$ cat src/rtl/divider_pow2_shared_scheduler.sv
// Round-robin scheduler that lets REQ_COUNT clients share one signed power-of-two
// divider. Results come back registered and tagged with the issuing requester.
module divider_pow2_shared_scheduler #(
   parameter int unsigned WORD_WIDTH      = 16,
   parameter int unsigned REQ_COUNT       = 4,
   parameter int unsigned REQ_INDEX_WIDTH = 2
) (
   input  logic                            clock,
   input  logic                            clear_n,
   input  logic [REQ_COUNT-1:0]            in_valid,
   output logic [REQ_COUNT-1:0]            in_ready,
   input  logic [REQ_COUNT*WORD_WIDTH-1:0] in_numerator,
   input  logic [REQ_COUNT*WORD_WIDTH-1:0] in_exponent,
   output logic                            out_valid,
   input  logic                            out_ready,
   output logic [WORD_WIDTH-1:0]           out_quotient,
   output logic [WORD_WIDTH-1:0]           out_remainder,
   output logic [REQ_INDEX_WIDTH-1:0]      out_requester,
   output logic                            out_clamped,
   output logic                            busy
);

   localparam int unsigned W     = WORD_WIDTH;
   localparam int unsigned SEL_W = (REQ_COUNT > 1) ? $clog2(REQ_COUNT) : 1;

   typedef enum logic [1:0] {
      IDLE    = 2'd0,
      COMPUTE = 2'd1,
      RESPOND = 2'd2
   } state_t;

   state_t                     state_q, state_d;
   logic [REQ_INDEX_WIDTH-1:0] rr_q, rr_d;
   logic [W-1:0]               op_num_q, op_num_d;
   logic [W-1:0]               op_exp_q, op_exp_d;
   logic [REQ_INDEX_WIDTH-1:0] op_tag_q, op_tag_d;
   logic [W-1:0]               quot_d, rem_d;
   logic [REQ_INDEX_WIDTH-1:0] req_d;
   logic                       clamped_d, valid_d, busy_d;

   logic [W-1:0] num_arr [REQ_COUNT];
   logic [W-1:0] exp_arr [REQ_COUNT];

   for (genvar i = 0; i < int'(REQ_COUNT); i++) begin : g_unpack
      assign num_arr[i] = in_numerator[i*W +: W];
      assign exp_arr[i] = in_exponent[i*W +: W];
   end

   // Round-robin search starting at rr_q.
   logic             grant_valid;
   logic [SEL_W-1:0] grant_sel;
   int               idx;

   always_comb begin
      grant_valid = 1'b0;
      grant_sel   = '0;
      idx         = 0;
      for (int k = 0; k < int'(REQ_COUNT); k++) begin
         idx = int'(rr_q) + k;
         if (idx >= int'(REQ_COUNT)) idx = idx - int'(REQ_COUNT);
         if (!grant_valid && in_valid[SEL_W'(idx)]) begin
            grant_valid = 1'b1;
            grant_sel   = SEL_W'(idx);
         end
      end
   end

   // Shared divider: arithmetic shift rounds toward -inf, so bump negative inexact results.
   logic [W-1:0] low_bits, shifted, div_q, div_r, res_q, res_r;
   logic         round_up, clamp;

   always_comb begin
      low_bits = op_num_q & ~({W{1'b1}} << op_exp_q);
      shifted  = W'($signed(op_num_q) >>> op_exp_q);
      round_up = op_num_q[W-1] && (low_bits != '0);
      div_q    = shifted + W'(round_up);
      div_r    = op_num_q - (div_q << op_exp_q);
      clamp    = (op_exp_q >= W'(WORD_WIDTH));
      res_q    = clamp ? '0 : div_q;
      res_r    = clamp ? op_num_q : div_r;
   end

   // Next-state and next-output logic.
   always_comb begin
      state_d   = state_q;
      rr_d      = rr_q;
      op_num_d  = op_num_q;
      op_exp_d  = op_exp_q;
      op_tag_d  = op_tag_q;
      quot_d    = out_quotient;
      rem_d     = out_remainder;
      req_d     = out_requester;
      clamped_d = out_clamped;
      valid_d   = out_valid;
      in_ready  = '0;
      case (state_q)
         IDLE: begin
            if (grant_valid && clear_n) begin
               in_ready[grant_sel] = 1'b1;
               op_num_d = num_arr[grant_sel];
               op_exp_d = exp_arr[grant_sel];
               op_tag_d = REQ_INDEX_WIDTH'(grant_sel);
               rr_d     = (grant_sel == SEL_W'(REQ_COUNT - 1)) ? '0
                          : REQ_INDEX_WIDTH'(grant_sel) + REQ_INDEX_WIDTH'(1);
               state_d  = COMPUTE;
            end
         end
         COMPUTE: begin
            quot_d    = res_q;
            rem_d     = res_r;
            req_d     = op_tag_q;
            clamped_d = clamp;
            valid_d   = 1'b1;
            state_d   = RESPOND;
         end
         RESPOND: begin
            if (out_ready) begin
               valid_d = 1'b0;
               state_d = IDLE;
            end
         end
         default: state_d = IDLE;
      endcase
      busy_d = (state_d != IDLE);
   end

   always_ff @(posedge clock or negedge clear_n) begin
      if (!clear_n) begin
         state_q       <= IDLE;
         rr_q          <= '0;
         op_num_q      <= '0;
         op_exp_q      <= '0;
         op_tag_q      <= '0;
         out_quotient  <= '0;
         out_remainder <= '0;
         out_requester <= '0;
         out_clamped   <= 1'b0;
         out_valid     <= 1'b0;
         busy          <= 1'b0;
      end else begin
         state_q       <= state_d;
         rr_q          <= rr_d;
         op_num_q      <= op_num_d;
         op_exp_q      <= op_exp_d;
         op_tag_q      <= op_tag_d;
         out_quotient  <= quot_d;
         out_remainder <= rem_d;
         out_requester <= req_d;
         out_clamped   <= clamped_d;
         out_valid     <= valid_d;
         busy          <= busy_d;
      end
   end

endmodule

$ cat config.mk
export PLATFORM = asap7
export DESIGN_NAME = divider_pow2_shared_scheduler
export DESIGN_NICKNAME = d
export VERILOG_FILES = /design/src/rtl/divider_pow2_shared_scheduler.sv
export SDC_FILE = /design/constraint.sdc
export NUM_CORES = 1
export LEC_CHECK = 0
export BUFFER_PORTS_ARGS = -buffer_cell BUFx2_ASAP7_75t_R
export CAP_MARGIN = 10
export CORE_ASPECT_RATIO = 0.9
export CORE_UTILIZATION = 58
export CORNER = WC
export DETAILED_ROUTE_END_ITERATION = 8
export PLACE_DENSITY = 0.84
export REMOVE_ABC_BUFFERS = 1
export SKIP_LAST_GASP = 1
export SLEW_MARGIN = 15
export SYNTH_ARGS = -nofsm -noshare
export SYNTH_HDL_FRONTEND = slang
export SYNTH_SLANG_ARGS = --single-unit
export TNS_END_PERCENT = 1
$ cat constraint.sdc
# times in ps, capacitances in fF
create_clock -name clock -period 1210 [get_ports clock]
set_clock_uncertainty 20 [all_clocks]
set_input_delay 242 -clock clock [delete_from_list [all_inputs] [get_ports clock]]
set_output_delay 242 -clock clock [all_outputs]
set_load 2 [all_outputs]
==> results of run 1 <==
==> sequential cells by signal, summed over array words and instances, names as in the netlist <==
| signal | flops |
|---|---|
| op_exp_q | 16 |
| out_requester | 2 |
| rr_q | 2 |
| state_q | 2 |
| op_tag_q | 2 |
| busy | 1 |
| out_quotient | 16 |
| out_remainder | 16 |
| out_clamped | 1 |
| out_valid | 1 |
| op_num_q | 16 |
==> path summary, 6_finish.rpt <==
check,startpoint,to
hold reg to reg,out_quotient[6],out_quotient[6]
min in group asynchronous,clear_n,out_quotient[12]
max in group asynchronous,clear_n,op_num_q[4]
setup reg to reg,op_exp_q[0],out_remainder[14]
setup / recovery,op_exp_q[0],out_remainder[14]
hold / removal,out_quotient[6],out_quotient[6]
==> area by class of cell <==
class | instances | area [um2] | share of cell area [%]
Clock buffer | 11 | 1.33 | 0.960
Tap cell | 100 | 2.92 | 2.11
Sequential cell | 75 | 28.4 | 20.6
Clock inverter | 5 | 0.714 | 0.517
Inverter | 68 | 3.02 | 2.18
Tie cell | 75 | 3.28 | 2.37
Timing Repair Buffer | 207 | 15.2 | 11.0
Multi-Input combinational cell | 755 | 83.3 | 60.3
==> metrics by stage <==
| stage | instance area [um2] | total power, mW | instances |
|---|---|---|---|
| floorplan | 118 | 0.592 | 973 |
| global placement | 136 | 0.676 | 1280 |
| detailed placement | 136 | 0.682 | 1280 |
| CTS | 138 | 0.723 | 1296 |
| global route | 138 | 0.755 | 1296 |
| finish | 138 | 0.731 | 1296 |
==> cell families (layout without fill, tap and decap cells) <==
| group | Yosys count | in the layout | synth area share [%] |
|---|---|---|---|
| buffers and inverters | 160 | 291 | 8.66 |
| other | 1 | 75 | 0.0357 |
| xor gates and xnor gates | 15 | 15 | 1.98 |
| DFF | 75 | 75 | 23.2 |
| AOI/OAI and AO/OA | 361 | 361 | 37.1 |
| and+or+nand+nor | 378 | 378 | 28.9 |
| adders and majority gates | 1 | 1 | 0.107 |
==> layout by cell type (no fill, tap or decap), types with 14 or more instances in the layout <==
master	netlist	layout
NAND2x1	53	53
TIEHIx1	1	75
OA21x2	45	45
OA31x2	18	18
OAI21x1	18	18
AO22x1	25	25
OA211x2	37	37
XNOR2x2	14	14
AND3x1	37	37
NOR2x1	24	24
AO221x1	31	31
OR2x2	20	20
AOI211x1	14	14
DFFASRHQNx1	75	75
AND5x1	18	18
OR3x1	51	51
AND2x2	119	119
BUFx2	81	202
INVx1	68	65
AO21x1	116	115
AND4x1	24	24
==> where the power goes <==
part           total (mW)  switching [mW]  internal (mW)
clock network      0.0413          0.0232         0.0180
logic               0.559           0.293          0.265
registers           0.131          0.0333         0.0974
==> worst max-delay path: stages, from the launching register on <==
cell and delay, ps:
DFFASRHQNx1 174, INVx2 93, AND5x1 58, AOI211x1 43, AOI211x1 55, OR3x1 79, AOI22x1 57, AND4x1 97
AND3x1 66, XNOR2x2 66, OA211x2 53, AO221x1 46, AO22x1 54, OA21x2 49, OR4x1 57, OA211x2 55
==> metal layers <==
metal  vias up  global-route usage, %  wire length (um)
M5          14                   4.90               153
M6           2                 0.0230                 6
M2        5669                   30.2               985
M4         172                   4.47               485
M1        3969                      -                 -
M3        1085                   27.8              1530
M7           -                  0.190                 5
==> flow_metrics.py, run 1 <==
metrics = {
    "grt": {
        "grt_pass1_vias": 9758,
        "grt_pass1_wl_um": 4900,
        "grt.overflow.total": 0,
        "track_usage_pct": 13.8,
        "grt_max_degree": 51,
    },
    "layout": {
        "drive_above_1_share_pct": 43.0,
        "diodes": 0,
        "nNetsFinal": 1326,
        "fin_util_pct": 67.0,
        "fillCellCount": 1124,
        "areaGrowthSynthToFinish_pct": 13.0,
    },
    "synthesis": {
        "synthDistinctLibCells": 45,
        "syn-cell-area_um2": 122,
        "syn_avg_cell_area_um2": 0.123,
        "synth_top_cell_area_share_pct": 23.2,
        "ys.warnings.count": 1,
        "yosysMostFrequentCell": "AND2x2",
        "synth-async-reset-ratio_pct": 100,
        "ys_top_cells_by_count": "AND2x2 (119), AO21x1 (116), BUFx2 (81)",
        "yosys-top-cells-area": "DFFASRHQNx1 (23%), AND2x2 (8.5%), AO21x1 (8.3%)",
        "synth_seq_area_share_pct": 23.2,
        "synth_ff_type": "DFFASRHQNx1",
        "yosysTopAreaCell": "DFFASRHQNx1",
        "syn_inst": 991,
        "synth-seq-cells": 75,
    },
    "floorplanning": {
        "io_pins": 176,
        "core_area_um2": 206,
        "die_w_um": 17.3,
        "row_count": 50,
        "dieArea_um2": 273,
        "initial_core_util_pct": 59.3,
        "die_height_um": 15.8,
    },
    "critical_path": {
        "worstSetupStartpointType": "flop",
        "required_ps": 1281,
        "path_class": "flop to flop",
        "rrSetupSlack_ps": 79,
        "critPathMaxFanout": 17,
        "end_kind": "flop",
        "crit_arrival_ps": 1202,
        "rr_worst_depth": 15,
    },
    "route": {
        "drt-total-wl_um": 3160,
        "drtIter0Drc": 336,
        "viasPerCell": 8.42,
        "drt_pass1_iterations": 5,
        "ant_nets": 0,
        "vias": 10911,
        "post_drt_wl_per_cell_um": 2.44,
        "drc": 0,
    },
    "timing": {
        "tightest_slew_ps": 248,
        "finalMaxSlewViolations": 0,
        "setup_violations": 0,
        "hold_violations": 0,
        "fmax_ghz": 0.884,
        "relSlewSlack_pct": 22.5,
        "timing.hold.ws_ps": 60.8,
        "timing.final.crit_period_ps": 1131,
        "rsz0062_at_grt": "false",
        "final.setup.worst_slack_ps": 78.9,
        "fin_setup_tns_ps": 0,
        "fin_crit_sh_pct": 93.5,
    },
    "placed_design": {
        "place.gp.congestion": 0.664,
        "dp_hpwl_um": 2450,
        "place_ws_ps": 103,
        "port_buffers": 175,
    },
    "job": {
        "cap_violations": 0,
    },
    "cts": {
        "clkLatencyLatePin_ps": 99,
        "postCtsSetupBuffers": 0,
        "cts_buffers": 9,
        "root_buffer": "BUFx4",
        "ctsResizeCount": 0,
        "cts_tree": "done",
        "cts_htree_levels": 3,
        "clk_pin_slew_ps": 39,
        "cts_buffer_depth": 2,
        "cts.sinks": 75,
        "ctsHoldBuffers": 0,
    },
    "status": {
        "status": "finished, final reports clean",
    },
    "power": {
        "peakVddDrop_mv": 1.94,
        "powerDensity_mw_per_mm2": 5290,
        "power_leakage_nw": 1350,
    },
    "hold_path": {
        "hold_class": "flop to flop",
        "hold-path-cell-count": 1,
    },
}
Power figures use the tool's default switching activity.
==> inputs of run 2 (changes only) <==
- ABC_AREA: not set -> 1
==> flow_metrics.py, run 2 <==
metrics = {
    "grt": {
        "grt.busiest_layer": "M2",
        "grt_max_degree": 48,
        "use_m3_pct": 26.0,
        "grt.overflow.total": 0,
        "grt_use_m4_pct": 4.98,
        "grt_pass1_wl_um": 4520,
        "grtUsagem2_pct": 29.7,
        "track_usage_pct": 13.2,
        "grt_pass1_vias": 9201,
    },
    "timing": {
        "finalMaxSlewViolations": 0,
        "fmax_ghz": 0.907,
        "timing.hold.ws_ps": 62.7,
        "timing.final.crit_period_ps": 1103,
        "fin_crit_sh_pct": 91.2,
        "relSlewSlack_pct": 30.1,
        "hold_violations": 0,
        "rsz0062_at_grt": "false",
        "final.setup.worst_slack_ps": 107,
        "setup_violations": 0,
        "tightest_slew_ps": 224,
    },
    "cts": {
        "cts_htree_levels": 3,
        "clkLatencyLatePin_ps": 97,
        "cts_buffers": 9,
        "postCtsSetupBuffers": 0,
        "clk_pin_slew_ps": 41,
        "cts.sinks": 75,
        "root_buffer": "BUFx4",
        "cts_buffer_depth": 2,
        "ctsResizeCount": 0,
        "ctsHoldBuffers": 0,
        "cts_tree": "done",
    },
    "route": {
        "ant_nets": 0,
        "wl_m2_um": 960,
        "m3_length_um": 1380,
        "m4_wirelength_um": 405,
        "drt_pass1_iterations": 4,
        "drt-total-wl_um": 2860,
        "drtIter0Drc": 237,
        "viasPerCell": 7.41,
        "vias": 9946,
        "post_drt_wl_per_cell_um": 2.13,
        "drc": 0,
    },
    "synthesis": {
        "synth-xor-area-share_pct": 1.35,
        "syn-cell-area_um2": 119,
        "synth_comb_area_leader": "compound AO/OA/AOI/OAI gates",
        "synth-async-reset-ratio_pct": 100,
        "synth-simple-area-share_pct": 26.5,
        "yosysTopAreaCell": "DFFASRHQNx1",
        "ys.warnings.count": 1,
        "synth_top_cell_area_share_pct": 24.0,
        "yosys.area_share.adder_pct": 0,
        "ys_top_cells_by_count": "INVx1 (130), NOR2x1 (111), AO21x1 (105), AOI21x1 (105), NAND2x1 (101)",
        "synth-seq-cells": 75,
        "syn_inst": 1021,
        "synth_compound_area_share_pct": 38.7,
        "yosys-top-cells-area": "DFFASRHQNx1 (24%), AOI21x1 (10%), OAI21x1 (9.0%)",
        "synthDistinctLibCells": 33,
        "synth_seq_area_share_pct": 24.0,
        "synth_ff_type": "DFFASRHQNx1",
        "syn_avg_cell_area_um2": 0.116,
        "yosysMostFrequentCell": "INVx1",
    },
    "placed_design": {
        "place_ws_ps": 134,
        "place.gp.congestion": 0.635,
        "port_buffers": 175,
        "dp_hpwl_um": 2350,
    },
    "layout": {
        "layout_common_cells": "BUFx2 (190), INVx1 (128), NOR2x1 (111)",
        "fillCellCount": 1063,
        "layout_commonest_cell": "BUFx2",
        "areaGrowthSynthToFinish_pct": 14.5,
        "nNetsFinal": 1375,
        "fin_util_pct": 68.4,
        "diodes": 0,
        "drive_above_1_share_pct": 28.5,
    },
    "critical_path": {
        "rr_worst_depth": 26,
        "rr_endpoint": "out_remainder[12]",
        "crit_arrival_ps": 1147,
        "worstSetupStartpointType": "flop",
        "reg2reg_from": "op_exp_q[6]",
        "end_kind": "flop",
        "path_class": "flop to flop",
        "required_ps": 1254,
        "critPathMaxFanout": 16,
        "rrSetupSlack_ps": 107,
    },
    "floorplanning": {
        "initial_core_util_pct": 59.7,
        "core_area_um2": 199,
        "die_w_um": 17.1,
        "row_count": 49,
        "dieArea_um2": 266,
        "die_height_um": 15.6,
        "io_pins": 176,
    },
    "status": {
        "status": "finished, final reports clean",
    },
    "hold_path": {
        "hold_class": "flop to flop",
        "hold-path-cell-count": 1,
        "min_to": "out_remainder[3]",
        "worstHoldStart": "out_remainder[3]",
    },
    "job": {
        "cap_violations": 0,
    },
}
run 2: cell types whose count changed in the layout (fill, tap and decap cells not counted), moves of 23 or more:
cell and change:
AND2x2 -85, AOI21x1 +98, OAI21x1 +74, AND4x1 -23, AND3x1 -25, OA211x2 -24, OR3x1 -45, AO22x1 -25
INVx1 +63, NOR2x1 +87, NAND2x1 +48
run 2: how the worst max path moves through the flow:
stage	slack (ps)	depth (start not counted)	to	startpoint
floorplan	-292	23	out_remainder[8]	op_exp_q[1]
global placement	143	23	out_remainder[14]	op_exp_q[6]
detailed placement	134	26	out_remainder[14]	op_exp_q[7]
CTS	126	25	out_remainder[14]	op_exp_q[6]
global route	70	26	out_remainder[11]	op_exp_q[6]
finish	107	26	out_remainder[12]	op_exp_q[6]
run 2: cells by family (layout without fill, tap and decap cells):
kind of cell	after synthesis	in the layout
compound gates	420	420
buf+inv	197	347
xor+xnor	10	10
flops	75	75
simple gates	318	318
other cells	1	75
run 2: final cells by class:
class / count / area (um2) / area share (%)
clock buffer: 12 / 1.37 / 1.01
clock inverter: 4 / 0.583 / 0.429
inverter: 135 / 6.01 / 4.42
multi-input combinational: 748 / 78.9 / 58.1
sequential: 75 / 28.4 / 20.9
tap: 98 / 2.86 / 2.10
tie: 75 / 3.28 / 2.41
timing repair buffer: 196 / 14.4 / 10.6
run 2: metrics by stage:
step	TNS, ps	cells	cell area, um2
floorplan	-3662	1033	117
global placement	0	1327	134
detailed placement	0	1327	134
CTS	0	1343	136
global route	0	1343	136
finish	0	1343	136
run 2: worst max-delay path, cell delays in order, from the launching register on:
cell	delay (ps)
DFFASRHQNx1	123
NAND2x2	36
NOR2x2	39
NAND3x2	83
NOR2x1	76
AOI21x1	44
OAI21x1	24
NAND3x1	35
NOR2x1	22
AOI21x1	51
OAI21x1	48
NOR2x1	41
NAND2x2	30
NOR2x1	27
INVx1	20
AOI21x1	26
INVx1	24
AOI21x1	23
AOI21x1	32
NAND2x1	33
AOI21x1	27
OR2x2	47
NAND2x1	29
INVx1	29
NAND2x1	24
OAI21x1	23
AOI21x1	21
run 2: layer usage:
layer  vias to the layer above  share of wire (%)
M1                        3808                  -
M2                        5309                 34
M3                         723                 48
M4                         106                 14
M5                           0                4.0
M6                           0                  0
M7                           -                  0
Power of run 2 is not shown: default switching activity piles up to over one toggle a cycle in this logic, so the estimate is an artifact.
